--- src/rtl/mips_ctrl_pkg.sv ---
// Shared encodings for the multi-cycle MIPS controller: states, opcodes,
// funct codes, ALU operations and datapath mux selects.
package mips_ctrl_pkg;

    typedef enum logic [3:0] {
        S_FETCH  = 4'd0,
        S_DECODE = 4'd1,
        S_MEMADR = 4'd2,
        S_MEMRD  = 4'd3,
        S_MEMWB  = 4'd4,
        S_MEMWR  = 4'd5,
        S_RTEXEC = 4'd6,
        S_RTWB   = 4'd7,
        S_IEXEC  = 4'd8,
        S_IWB    = 4'd9,
        S_BRANCH = 4'd10,
        S_JUMP   = 4'd11
    } state_t;

    localparam logic [5:0] OP_RTYPE = 6'b000000;
    localparam logic [5:0] OP_J     = 6'b000010;
    localparam logic [5:0] OP_BEQ   = 6'b000100;
    localparam logic [5:0] OP_BNE   = 6'b000101;
    localparam logic [5:0] OP_ADDI  = 6'b001000;
    localparam logic [5:0] OP_ANDI  = 6'b001100;
    localparam logic [5:0] OP_ORI   = 6'b001101;
    localparam logic [5:0] OP_LW    = 6'b100011;
    localparam logic [5:0] OP_SW    = 6'b101011;

    localparam logic [5:0] FN_ADD = 6'b100000;
    localparam logic [5:0] FN_SUB = 6'b100010;
    localparam logic [5:0] FN_AND = 6'b100100;
    localparam logic [5:0] FN_OR  = 6'b100101;
    localparam logic [5:0] FN_SLT = 6'b101010;

    localparam logic [2:0] ALU_AND = 3'b000;
    localparam logic [2:0] ALU_OR  = 3'b001;
    localparam logic [2:0] ALU_ADD = 3'b010;
    localparam logic [2:0] ALU_SUB = 3'b110;
    localparam logic [2:0] ALU_SLT = 3'b111;

    localparam logic [1:0] SRCB_B      = 2'b00;
    localparam logic [1:0] SRCB_FOUR   = 2'b01;
    localparam logic [1:0] SRCB_IMM    = 2'b10;
    localparam logic [1:0] SRCB_IMM_SH = 2'b11;

    localparam logic [1:0] PCSRC_ALU    = 2'b00;
    localparam logic [1:0] PCSRC_ALUOUT = 2'b01;
    localparam logic [1:0] PCSRC_JUMP   = 2'b10;

endpackage

--- src/rtl/mips_multicycle_ctrl_alu_decoder.sv ---
// R-type funct decoder: maps the latched funct field to an ALU operation and
// flags funct codes the datapath does not implement.
module mips_alu_decoder
    import mips_ctrl_pkg::*;
(
    input  logic [5:0] i_funct,
    output logic [2:0] o_alu_control,
    output logic       o_illegal_funct
);

    always_comb begin
        o_alu_control   = ALU_ADD;
        o_illegal_funct = 1'b0;
        case (i_funct)
            FN_ADD:  o_alu_control = ALU_ADD;
            FN_SUB:  o_alu_control = ALU_SUB;
            FN_AND:  o_alu_control = ALU_AND;
            FN_OR:   o_alu_control = ALU_OR;
            FN_SLT:  o_alu_control = ALU_SLT;
            default: o_illegal_funct = 1'b1;
        endcase
    end

endmodule

--- src/rtl/mips_multicycle_ctrl.sv ---
// Moore main controller for the multi-cycle MIPS datapath: one micro-step per
// clock, enables decoded from the state register and the latched opcode/funct.
module mips_multicycle_ctrl
    import mips_ctrl_pkg::*;
#(
    parameter bit RESET_PC_EN = 1'b0
) (
    input  logic       i_clk,
    input  logic       i_reset,
    input  logic [5:0] i_opcode,
    input  logic [5:0] i_funct,
    input  logic       i_zero,
    output logic       o_pc_en,
    output logic       o_iord,
    output logic       o_mem_write,
    output logic       o_ir_write,
    output logic       o_reg_dst,
    output logic       o_mem_to_reg,
    output logic       o_reg_write,
    output logic       o_alu_src_a,
    output logic [1:0] o_alu_src_b,
    output logic       o_ext_zero,
    output logic [2:0] o_alu_control,
    output logic [1:0] o_pc_src,
    output logic       o_illegal,
    output logic [3:0] o_state_dbg
);

    state_t     r_state;
    state_t     w_next_state;
    logic [5:0] r_op_q;
    logic [5:0] r_fn_q;
    logic [2:0] w_rt_alu;
    logic       w_rt_illegal;
    logic       w_pc_write;
    logic       w_branch;
    logic       w_taken;

    mips_alu_decoder u_alu_decoder (
        .i_funct         (r_fn_q),
        .o_alu_control   (w_rt_alu),
        .o_illegal_funct (w_rt_illegal)
    );

    always_ff @(posedge i_clk or posedge i_reset) begin
        if (i_reset) begin
            r_state <= S_FETCH;
            r_op_q  <= 6'd0;
            r_fn_q  <= 6'd0;
        end else begin
            r_state <= w_next_state;
            if (r_state == S_DECODE) begin
                r_op_q <= i_opcode;
                r_fn_q <= i_funct;
            end
        end
    end

    always_comb begin
        w_next_state = S_FETCH;
        case (r_state)
            S_FETCH:  w_next_state = S_DECODE;
            S_DECODE: begin
                case (i_opcode)
                    OP_LW, OP_SW:             w_next_state = S_MEMADR;
                    OP_RTYPE:                 w_next_state = S_RTEXEC;
                    OP_BEQ, OP_BNE:           w_next_state = S_BRANCH;
                    OP_ADDI, OP_ANDI, OP_ORI: w_next_state = S_IEXEC;
                    OP_J:                     w_next_state = S_JUMP;
                    default:                  w_next_state = S_FETCH;
                endcase
            end
            S_MEMADR: w_next_state = (r_op_q == OP_LW) ? S_MEMRD : S_MEMWR;
            S_MEMRD:  w_next_state = S_MEMWB;
            S_RTEXEC: w_next_state = S_RTWB;
            S_IEXEC:  w_next_state = S_IWB;
            default:  w_next_state = S_FETCH;
        endcase
    end

    // Only pc_en (BRANCH) and illegal (DECODE/RTEXEC) look at inputs.
    assign w_taken = i_zero ^ (r_op_q == OP_BNE);

    always_comb begin
        w_pc_write    = 1'b0;
        w_branch      = 1'b0;
        o_iord        = 1'b0;
        o_mem_write   = 1'b0;
        o_ir_write    = 1'b0;
        o_reg_dst     = 1'b0;
        o_mem_to_reg  = 1'b0;
        o_reg_write   = 1'b0;
        o_alu_src_a   = 1'b0;
        o_alu_src_b   = SRCB_B;
        o_ext_zero    = 1'b0;
        o_alu_control = ALU_ADD;
        o_pc_src      = PCSRC_ALU;
        o_illegal     = 1'b0;
        case (r_state)
            S_FETCH: begin
                o_ir_write  = 1'b1;
                o_alu_src_b = SRCB_FOUR;
                w_pc_write  = 1'b1;
            end
            S_DECODE: begin
                o_alu_src_b = SRCB_IMM_SH;
                case (i_opcode)
                    OP_LW, OP_SW, OP_RTYPE, OP_BEQ, OP_BNE,
                    OP_ADDI, OP_ANDI, OP_ORI, OP_J: o_illegal = 1'b0;
                    default:                        o_illegal = 1'b1;
                endcase
            end
            S_MEMADR: begin
                o_alu_src_a = 1'b1;
                o_alu_src_b = SRCB_IMM;
            end
            S_MEMRD: o_iord = 1'b1;
            S_MEMWB: begin
                o_mem_to_reg = 1'b1;
                o_reg_write  = 1'b1;
            end
            S_MEMWR: begin
                o_iord      = 1'b1;
                o_mem_write = 1'b1;
            end
            S_RTEXEC: begin
                o_alu_src_a   = 1'b1;
                o_alu_control = w_rt_alu;
                o_illegal     = w_rt_illegal;
            end
            S_RTWB: begin
                o_reg_dst   = 1'b1;
                o_reg_write = 1'b1;
            end
            S_IEXEC, S_IWB: begin
                if (r_state == S_IEXEC) begin
                    o_alu_src_a = 1'b1;
                    o_alu_src_b = SRCB_IMM;
                end else begin
                    o_reg_write = 1'b1;
                end
                case (r_op_q)
                    OP_ANDI: begin
                        o_alu_control = ALU_AND;
                        o_ext_zero    = 1'b1;
                    end
                    OP_ORI: begin
                        o_alu_control = ALU_OR;
                        o_ext_zero    = 1'b1;
                    end
                    default: o_alu_control = ALU_ADD;
                endcase
            end
            S_BRANCH: begin
                o_alu_src_a   = 1'b1;
                o_alu_control = ALU_SUB;
                o_pc_src      = PCSRC_ALUOUT;
                w_branch      = 1'b1;
            end
            S_JUMP: begin
                o_pc_src   = PCSRC_JUMP;
                w_pc_write = 1'b1;
            end
            default: ;
        endcase

        o_pc_en = w_pc_write | (w_branch & w_taken);

        // Reset masks every enable immediately, before the state register settles.
        if (i_reset) begin
            o_pc_en       = RESET_PC_EN;
            o_iord        = 1'b0;
            o_mem_write   = 1'b0;
            o_ir_write    = 1'b0;
            o_reg_dst     = 1'b0;
            o_mem_to_reg  = 1'b0;
            o_reg_write   = 1'b0;
            o_alu_src_a   = 1'b0;
            o_alu_src_b   = SRCB_FOUR;
            o_ext_zero    = 1'b0;
            o_alu_control = ALU_ADD;
            o_pc_src      = PCSRC_ALU;
            o_illegal     = 1'b0;
        end
    end

    assign o_state_dbg = r_state;

endmodule
--- config.mk ---
export PLATFORM = asap7
export DESIGN_NAME = mips_multicycle_ctrl
export DESIGN_NICKNAME = d
export VERILOG_FILES = /design/src/rtl/mips_ctrl_pkg.sv /design/src/rtl/mips_multicycle_ctrl_alu_decoder.sv /design/src/rtl/mips_multicycle_ctrl.sv
export SDC_FILE = /design/constraint.sdc
export NUM_CORES = 1
export LEC_CHECK = 0
export BUFFER_PORTS_ARGS = -buffer_cell BUFx2_ASAP7_75t_R
export CAP_MARGIN = 20
export CORE_ASPECT_RATIO = 1.1
export CORE_UTILIZATION = 55
export CORNER = WC
export DETAILED_ROUTE_END_ITERATION = 8
export PLACE_DENSITY = 0.92
export SYNTH_ARGS = -nofsm -noshare
export SYNTH_HDL_FRONTEND = slang
export SYNTH_SLANG_ARGS = --single-unit
--- constraint.sdc ---
# times in ps, capacitances in fF
create_clock -name i_clk -period 580 [get_ports i_clk]
set_clock_uncertainty 5 [all_clocks]
set_input_delay 29 -clock i_clk [delete_from_list [all_inputs] [get_ports i_clk]]
set_output_delay 29 -clock i_clk [all_outputs]
set_load 3 [all_outputs]
==> results of run 1 <==
[final timing paths]
path                                                from                       end  slack, ps  cells past startpoint
max in group asynchronous                        i_reset     r_op_q[4]$_DFFE_PP0P_        503                      3
min in group asynchronous                        i_reset     r_fn_q[2]$_DFFE_PP0P_         25                      3
worst min register to register     r_op_q[3]$_DFFE_PP0P_     r_op_q[3]$_DFFE_PP0P_         99                      2
worst max register to register  o_state_dbg[0]$_DFF_PP0_  o_state_dbg[3]$_DFF_PP0_        143                      5
worst max-delay path            o_state_dbg[3]$_DFF_PP0_          o_alu_control[2]         84                      7
worst min-delay path                          i_funct[4]     r_fn_q[4]$_DFFE_PP0P_          9                      3
[tightest hold or removal path, delay by kind of cell]
kind / cells / cell delay (ps)
AO/OA/AOI/OAI: 1 / 24
buffers and inverters: 1 / 23
AND/OR/NAND/NOR: 1 / 33
[cells by family after synthesis]
group / count (synthesis) / synth area share (%)
buf+inv: 34 / 11.96
other cells: 1 / 0.2375
flops: 16 / 32.94
compound gates: 32 / 17.81
simple gates: 67 / 34.36
xor+xnor: 3 / 2.692
[per-stage QoR]
stage                     hold WS [ps]  power, mW
after floorplan                  38.85     0.1260
after global placement           65.37     0.1326
after detailed placement         65.05     0.1351
after CTS                        8.603     0.1522
after global routing             5.059     0.1577
final                            9.498     0.1524
[area by class of cell]
cell class | instances | area [sq um]
multi-input cells | 102 | 10.10
tie cells | 16 | 0.6998
inverters | 23 | 1.166
repair buffers | 48 | 3.499
clock buffers | 4 | 0.3937
flip-flops and latches | 16 | 6.065
well taps | 44 | 1.283
fillers | 171 | 9.185
[state kept, by name, indices dropped and copies added, names as in the netlist]
name         cells
r_op_q           6
r_fn_q           6
o_state_dbg      4
[what timing repair did]
action,in CTS,in global routing
setup endpoints to repair,0,0
setup buffers,0,0
hold buffers,8,0
endpoints found under the hold margin,23,0
[routing by layer]
layer	up-vias	track usage (%)	routed length, um
M5	0	2.780	15
M2	793	16.04	122
M7	-	0	0
M4	22	2.557	40
M3	100	17.51	205
M1	618	-	-
M6	0	0	0
[Yosys cell counts]
library cell	instances
AND2x2	2
OR2x2	6
BUFx2	7
TIEHIx1	1
AND4x1	5
AO21x1	10
DFFASRHQNx1	16
XOR2x2	2
XNOR2x1	1
AO33x2	1
BUFx3	3
OR5x1	4
AOI21x1	3
NOR2x1	6
AO32x1	3
AND2x4	1
INVx3	2
NAND2x1	15
BUFx12f	1
OA21x2	13
OR3x1	11
OAI21x1	2
INVx1	18
AND3x1	8
INVx6	1
NAND3x1	1
AND5x1	2
OR4x1	6
INVx2	2
[where the power goes]
part | internal (mW) | total, mW | switching [mW]
clock | 0.00867 | 0.0166 | 0.00797
sequential | 0.0418 | 0.0538 | 0.0120
combinational | 0.0389 | 0.0820 | 0.0428
total | 0.0893 | 0.152 | 0.0628
==> flow_summary_export.csv, run 1 <==
group,metric,value,unit
place,portBuffers,35,
synth,avgSynthCellArea,0.1204,sq um
place,dp_hpwl,308.3,um
critical_path,crit_type,"flip-flop to primary output",
clocking,clkTransAtPathRegs,44,ps
sta,post-route-period-util,85.50,%
power,p_leak,251.5,nW
sta,hold_violations,0,
power,ir_drop,0.003525,V
sta,fin_tns_setup,0,ps
place,dp.cells,241,
hold_path,hold_path.class,"primary input to flip-flop",
critical_path,crit_chain,"BUFx2, INVx3, OR4x1, OR4x1, INVx1, OR2x2, BUFx2",
layout,final_cell_mix,"51 x BUFx2, 18 x INVx1, 16 x DFFASRHQNx1, 16 x TIEHIx1, 15 x NAND2x1",
global_routing,grt_max_degree,26,
synth,netlist_area,18.42,sq um
drt,route.detailed.drc,0,
sta,tightest_slew,112.6,ps
floorplanning,ios,36,
place,place_ws,148.0,ps
global_routing,track_usage,8.045,%
critical_path,crit_path_start_kind,"flip-flop",
layout,stdcell_area,23.21,sq um
clocking,cts_tree,"done",
critical_path,cp_slowest_cell,"DFFASRHQNx1",
clocking,cts_buffers,3,
critical_path,slowest_delay,98,ps
clocking,clock_latency,64,ps
synth,synthCells,153,
floorplanning,die-area,60.64,sq um
drt,vias,1533,
synth,synth.ff_latch_count,16,
critical_path,critical-path-top-delay-family,"simple AND/OR/NAND/NOR gates",
layout,area_growth,26.05,%
layout,final_common_cell,"BUFx2",
global_routing,grt_overflow,0,
clocking,root_buffer,"BUFx2",
floorplanning,start_util,56.84,%
critical_path,crit_buf_inv,4,
floorplanning,die_h,8.068,um
synth,yosysTopAreaCell,"DFFASRHQNx1",
clocking,cts.sinks,16,
sta,setup_slack,84.08,ps
layout,antenna_cells,0,
sta,setup_viol,0,
floorplanning,fp.coreArea,32.40,sq um
outcome,outcome,"completed",
critical_path,end_kind,"primary output",
sta,rsz0062_at_grt,"no",
synth,seq_area_frac_synth,32.94,%
floorplanning,die_w,7.516,um
layout,fin_cells,253,
layout,fin_nets,225,
clocking,cts_buffer_depth,2,
critical_path,critPathMaxFanout,11,
layout,final_util,71.65,%
drt,drt_iter0_markers,48,
place,gp_congestion,0.5022,
sta,min_period,495.9,ps
clocking,cts.repair.resized,0,
global_routing,grt_first_pass_wirelength,644,um
power,power_density,6567,nW/um^2
synth,synth.area.top_cells,"DFFASRHQNx1 33%, OA21x2 7.2%, NAND2x1 7.1%",
synth,yosys.area.top_type_share,32.94,%
drt,viasPerCell,6.059,
drt,dr.pass1.iters,4,
layout,drive_above_1_share,39.23,%
drt,ant_nets,0,
floorplanning,num_rows,22,
critical_path,crit_required,546,ps
critical_path,arrival,462,ps
global_routing,grt_pass1_vias,1463,
sta,max_freq,2016,MHz
drt,wl_per_cell,1.514,um
clocking,htree_levels,1,
synth,yosys_warnings,1,
run,cap_violations,0,
synth,ys_types,29,
sta,max-slew-margin-rel,64.81,%
place,postPlaceCellArea,22.23,sq um
sta,drv_slew,0,
drt,wl,383,um
(Power assumes the default switching activity.)
==> run 2, diff against run 1 <==
Settings changed: REMOVE_ABC_BUFFERS set to 1.
==> flow_summary_export.csv, run 2 (synthesized netlist as in run 1, its figures left out) <==
group,metric,value,unit
power,p_leak,245.9,nW
drt,wl,380,um
layout,fin_cells,250,
layout,final_common_cell,"BUFx2",
drt,vias,1594,
critical_path,end_kind,"primary output",
critical_path,critPathLaunch,"o_state_dbg[3]$_DFF_PP0_",
global_routing,busiest_layer,"M2",
global_routing,grt_use_m2,16.51,%
sta,max_freq,1885,MHz
layout,area_growth,24.30,%
sta,max-slew-margin-rel,50.57,%
global_routing,gr-usage-m4,1.615,%
clocking,htree_levels,1,
layout,final_util,70.66,%
critical_path,crit_type,"flip-flop to primary output",
floorplanning,fp.coreArea,32.40,sq um
critical_path,critPathMaxFanout,12,
critical_path,arrival,497,ps
place,portBuffers,35,
layout,multi_input_area,10.10,sq um
clocking,cts_buffer_depth,2,
drt,route.detailed.drc,0,
drt,drt_iter0_markers,44,
floorplanning,die_w,7.516,um
global_routing,grt_first_pass_wirelength,629,um
global_routing,track_usage,7.679,%
power,ir_drop,0.005128,V
floorplanning,num_rows,22,
critical_path,reg2reg_from,"o_state_dbg[3]$_DFF_PP0_",
drt,viasPerCell,6.376,
place,dp.cells,240,
critical_path,crit_required,546,ps
layout,final_cell_mix,"49 x BUFx2, 18 x INVx1, 16 x DFFASRHQNx1, 16 x TIEHIx1, 15 x NAND2x1",
layout,antenna_cells,0,
floorplanning,start_util,56.84,%
clocking,cts.sinks,16,
critical_path,reg2regPathDepth,5,
run,cap_violations,0,
layout,drive_above_1_share,38.35,%
sta,tightest_slew,158.2,ps
global_routing,grt_util_m3,16.25,%
sta,fin_tns_setup,0,ps
clocking,clock_latency,62,ps
drt,ant_nets,0,
sta,hold_violations,0,
drt,wl_per_cell,1.520,um
sta,setup_viol,0,
sta,min_period,530.6,ps
clocking,cts_buffers,3,
layout,fin_nets,223,
layout,fillers,181,
global_routing,grt_pass1_vias,1450,
place,gp_congestion,0.4845,
place,place_ws,122.2,ps
place,dp_hpwl,299.5,um
power,power_density,6398,nW/um^2
floorplanning,die-area,60.64,sq um
global_routing,grt_overflow,0,
floorplanning,die_h,8.068,um
critical_path,crit_path_start_kind,"flip-flop",
clocking,cts_setup_buffers,0,
global_routing,grt_max_degree,26,
hold_path,hold_path.class,"primary input to asynchronous set/reset pin",
drt,dr.pass1.iters,2,
outcome,outcome,"completed",
clocking,root_buffer,"BUFx2",
clocking,cts_tree,"done",
sta,rsz0062_at_grt,"no",
sta,drv_slew,0,
sta,post-route-period-util,91.49,%
layout,seq_area,6.065,sq um
clocking,clkTransAtPathRegs,40,ps
sta,setup_slack,49.38,ps
floorplanning,ios,36,
## run 2: cell count changes in the layout (fill, tap and decap cells not counted), sizes merged
cell	delta
BUF	-3
## run 2: repair_timing
action / 4_1_cts / 5_1_grt
resized for setup: 0 / 0
hold endpoints to repair: 4 / 3
hold buffers: 4 / 3
## run 2: final timing paths
| kind | slack [ps] | to |
|---|---|---|
| setup reg to reg | 107 | r_op_q[4]$_DFFE_PP0P_ |
| max in group asynchronous | 524 | o_state_dbg[0]$_DFF_PP0_ |
| min in group i_clk | 12 | r_fn_q[0]$_DFFE_PP0P_ |
| setup / recovery | 49 | o_illegal |
| hold reg to reg | 101 | r_op_q[3]$_DFFE_PP0P_ |
| hold / removal | 2 | r_fn_q[0]$_DFFE_PP0P_ |
## run 2: report_power, final
group / switching (mW) / internal [mW] / total [mW] / leakage [nW]
clock network: 0.00725 / 0.00417 / 0.0114 / 2.83
registers: 0.0143 / 0.0418 / 0.0561 / 39.9
logic: 0.0398 / 0.0389 / 0.0789 / 203
## run 2: layout make-up
| cell class | count | area share [%] |
|---|---|---|
| clock buffer | 3 | 0.9554 |
| inverter | 23 | 5.096 |
| multi-input combinational | 102 | 44.14 |
| sequential | 16 | 26.50 |
| tap | 44 | 5.605 |
| tie | 16 | 3.057 |
| timing repair buffer | 46 | 14.65 |
## run 2: critical path, cell delays in order, from the launching register on
cell and delay [ps]:
DFFASRHQNx1 158, NAND2x1 57, OR3x1 84, NOR2x1 33, AO33x2 61, BUFx2 38
## run 2: metal layers
metal,wire (um),vias up
M1,-,613
M2,131,856
M3,193,106
M4,38,19
M5,16,0
M6,0,0
M7,0,-
## run 2: metrics by stage
stage / power (mW) / hold slack (ps) / area [sq um]
floorplan: 0.1183 / 18.58 / 18.04
global placement: 0.1323 / 64.47 / 22.16
detailed placement: 0.1343 / 64.51 / 22.16
CTS: 0.1458 / 0.4418 / 22.67
global route: 0.1518 / 1.139 / 22.89
finish: 0.1464 / 2.179 / 22.89
==> run 3, diff against run 2 <==
Settings changed: CORE_UTILIZATION 55 to 54, PLACE_DENSITY 0.92 to 0.9.
Clock period 580 ps to 520 ps, I/O delays scaled along.
==> flow_summary_export.csv, run 3 (synthesized netlist as in run 1, its figures left out) <==
group,metric,value,unit
drt,vias,1612,
place,dp_hpwl,291.2,um
critical_path,crit_type,"flip-flop to primary output",
critical_path,cp_slowest_cell,"DFFASRHQNx1",
layout,drive_above_1_share,39.52,%
drt,drt-m2-wl,131,um
drt,route.m4.wl,43,um
power,power_density,7322,nW/um^2
layout,final_cell_mix,"52 x BUFx2, 18 x INVx1, 16 x DFFASRHQNx1, 16 x TIEHIx1, 15 x NAND2x1",
global_routing,grt_first_pass_wirelength,627,um
layout,multi_input_area,10.10,sq um
layout,fin_nets,226,
global_routing,track_usage,7.693,%
layout,antenna_cells,0,
clocking,clock_latency,65,ps
power,p_leak,252.4,nW
sta,rsz0062_at_grt,"no",
critical_path,critPathMaxFanout,12,
floorplanning,ios,36,
critical_path,crit_path_start_kind,"flip-flop",
drt,wl_per_cell,1.500,um
sta,hold_violations,0,
critical_path,end_kind,"primary output",
outcome,outcome,"completed",
critical_path,crit_chain,"OR3x1, NOR2x1, AO33x2, BUFx2",
drt,dr.pass1.iters,2,
layout,final_common_cell,"BUFx2",
clocking,cts.sinks,16,
floorplanning,die_w,7.567,um
critical_path,slowest_delay,155,ps
global_routing,grt_overflow,0,
sta,max-slew-margin-rel,49.39,%
place,portBuffers,35,
clocking,clkTransAtPathRegs,45,ps
sta,setup_viol,0,
layout,fillers,168,
critical_path,crit_required,489,ps
floorplanning,start_util,56.28,%
clocking,root_buffer,"BUFx2",
drt,route.detailed.drc,0,
floorplanning,die_h,8.124,um
critical_path,arrival,473,ps
sta,drv_slew,0,
clocking,cts_buffer_depth,2,
clocking,cts_tree,"done",
power,ir_drop,0.004488,V
sta,fin_tns_setup,0,ps
clocking,cts_buffers,3,
floorplanning,fp.coreArea,32.72,sq um
hold_path,hold_path.class,"primary input to flip-flop",
floorplanning,num_rows,22,
drt,ant_nets,0,
power,design_power_total,0.1705,mW
sta,post-route-period-util,97.00,%
place,gp_congestion,0.5092,
drt,wl,381,um
sta,max_freq,1983,MHz
floorplanning,die-area,61.47,sq um
layout,area_growth,26.44,%
sta,min_period,504.4,ps
global_routing,grt_max_degree,26,
run,cap_violations,0,
drt,drt_iter0_markers,39,
layout,seq_area,6.065,sq um
drt,viasPerCell,6.346,
global_routing,grt_pass1_vias,1422,
drt,wl_m3,189,um
sta,tightest_slew,161.9,ps
clocking,htree_levels,1,
## run 3: cell types whose count changed in the layout (fill, tap and decap cells not counted), sizes merged
cell  change
BUF       +4
## run 3: area by class of cell
cell class | instances | share of cell area [%]
Clock buffer | 4 | 1.691
Inverter | 23 | 5.009
Multi-Input combinational cell | 102 | 43.39
Sequential cell | 16 | 26.05
Tap cell | 44 | 5.510
Tie cell | 16 | 3.006
Timing Repair Buffer | 49 | 15.34
## run 3: worst paths after layout
kind                                                 end  cells after the start                      from  slack, ps
worst min register to register     r_op_q[3]$_DFFE_PP0P_                      2     r_op_q[3]$_DFFE_PP0P_        101
min in group asynchronous          r_fn_q[2]$_DFFE_PP0P_                      3                   i_reset         21
worst max register to register     r_fn_q[2]$_DFFE_PP0P_                      4  o_state_dbg[0]$_DFF_PP0_         81
worst max-delay path                           o_illegal                      4  o_state_dbg[0]$_DFF_PP0_         16
max in group asynchronous       o_state_dbg[2]$_DFF_PP0_                      3                   i_reset        445
worst min-delay path               r_fn_q[4]$_DFFE_PP0P_                      3                i_funct[4]          7
## run 3: routing by layer
metal  vias to the layer above  global-route usage [%]  share of wire, %
M1                         621                       -                 -
M2                         861                   16.08                34
M3                         113                   15.74                50
M4                          17                   2.537                11
M5                           0                   3.091               4.7
M6                           0                       0                 0
M7                           -                       0                 0
## run 3: through the flow
stage | util, % | instances | setup WS [ps] | instance area (sq um) | hold WS, ps
5_1_grt | 71.17 | 254 | 0.7390 | 23.28 | 4.858
3_3_place_gp | 68.18 | 242 | 103.1 | 22.31 | 61.33
2_1_floorplan | - | 157 | 35.03 | 18.04 | 15.58
4_1_cts | 71.17 | 254 | 18.57 | 23.28 | 6.910
3_5_place_dp | 68.18 | 242 | 94.00 | 22.31 | 61.72
6_report | 71.17 | 254 | 15.61 | 23.28 | 7.225
## run 3: repair_timing
item	4_1_cts	5_1_grt
hold buffers	8	0
setup buffers	0	0
setup endpoints to repair	0	0
gates resized for setup	0	0
endpoints found under the hold margin	23	0
## run 3: report_power, final
group	total, mW	switching, mW	internal [mW]
clock	0.0185	0.00887	0.00967
combinational	0.0912	0.0464	0.0446
sequential	0.0607	0.0141	0.0466
total	0.170	0.0694	0.101
## run 3: critical path: cells and delay by family (launching register included)
kind            cells  cell delay, ps
simple gates        2             149
buf+inv             1              39
compound gates      1              64
flops               1             155
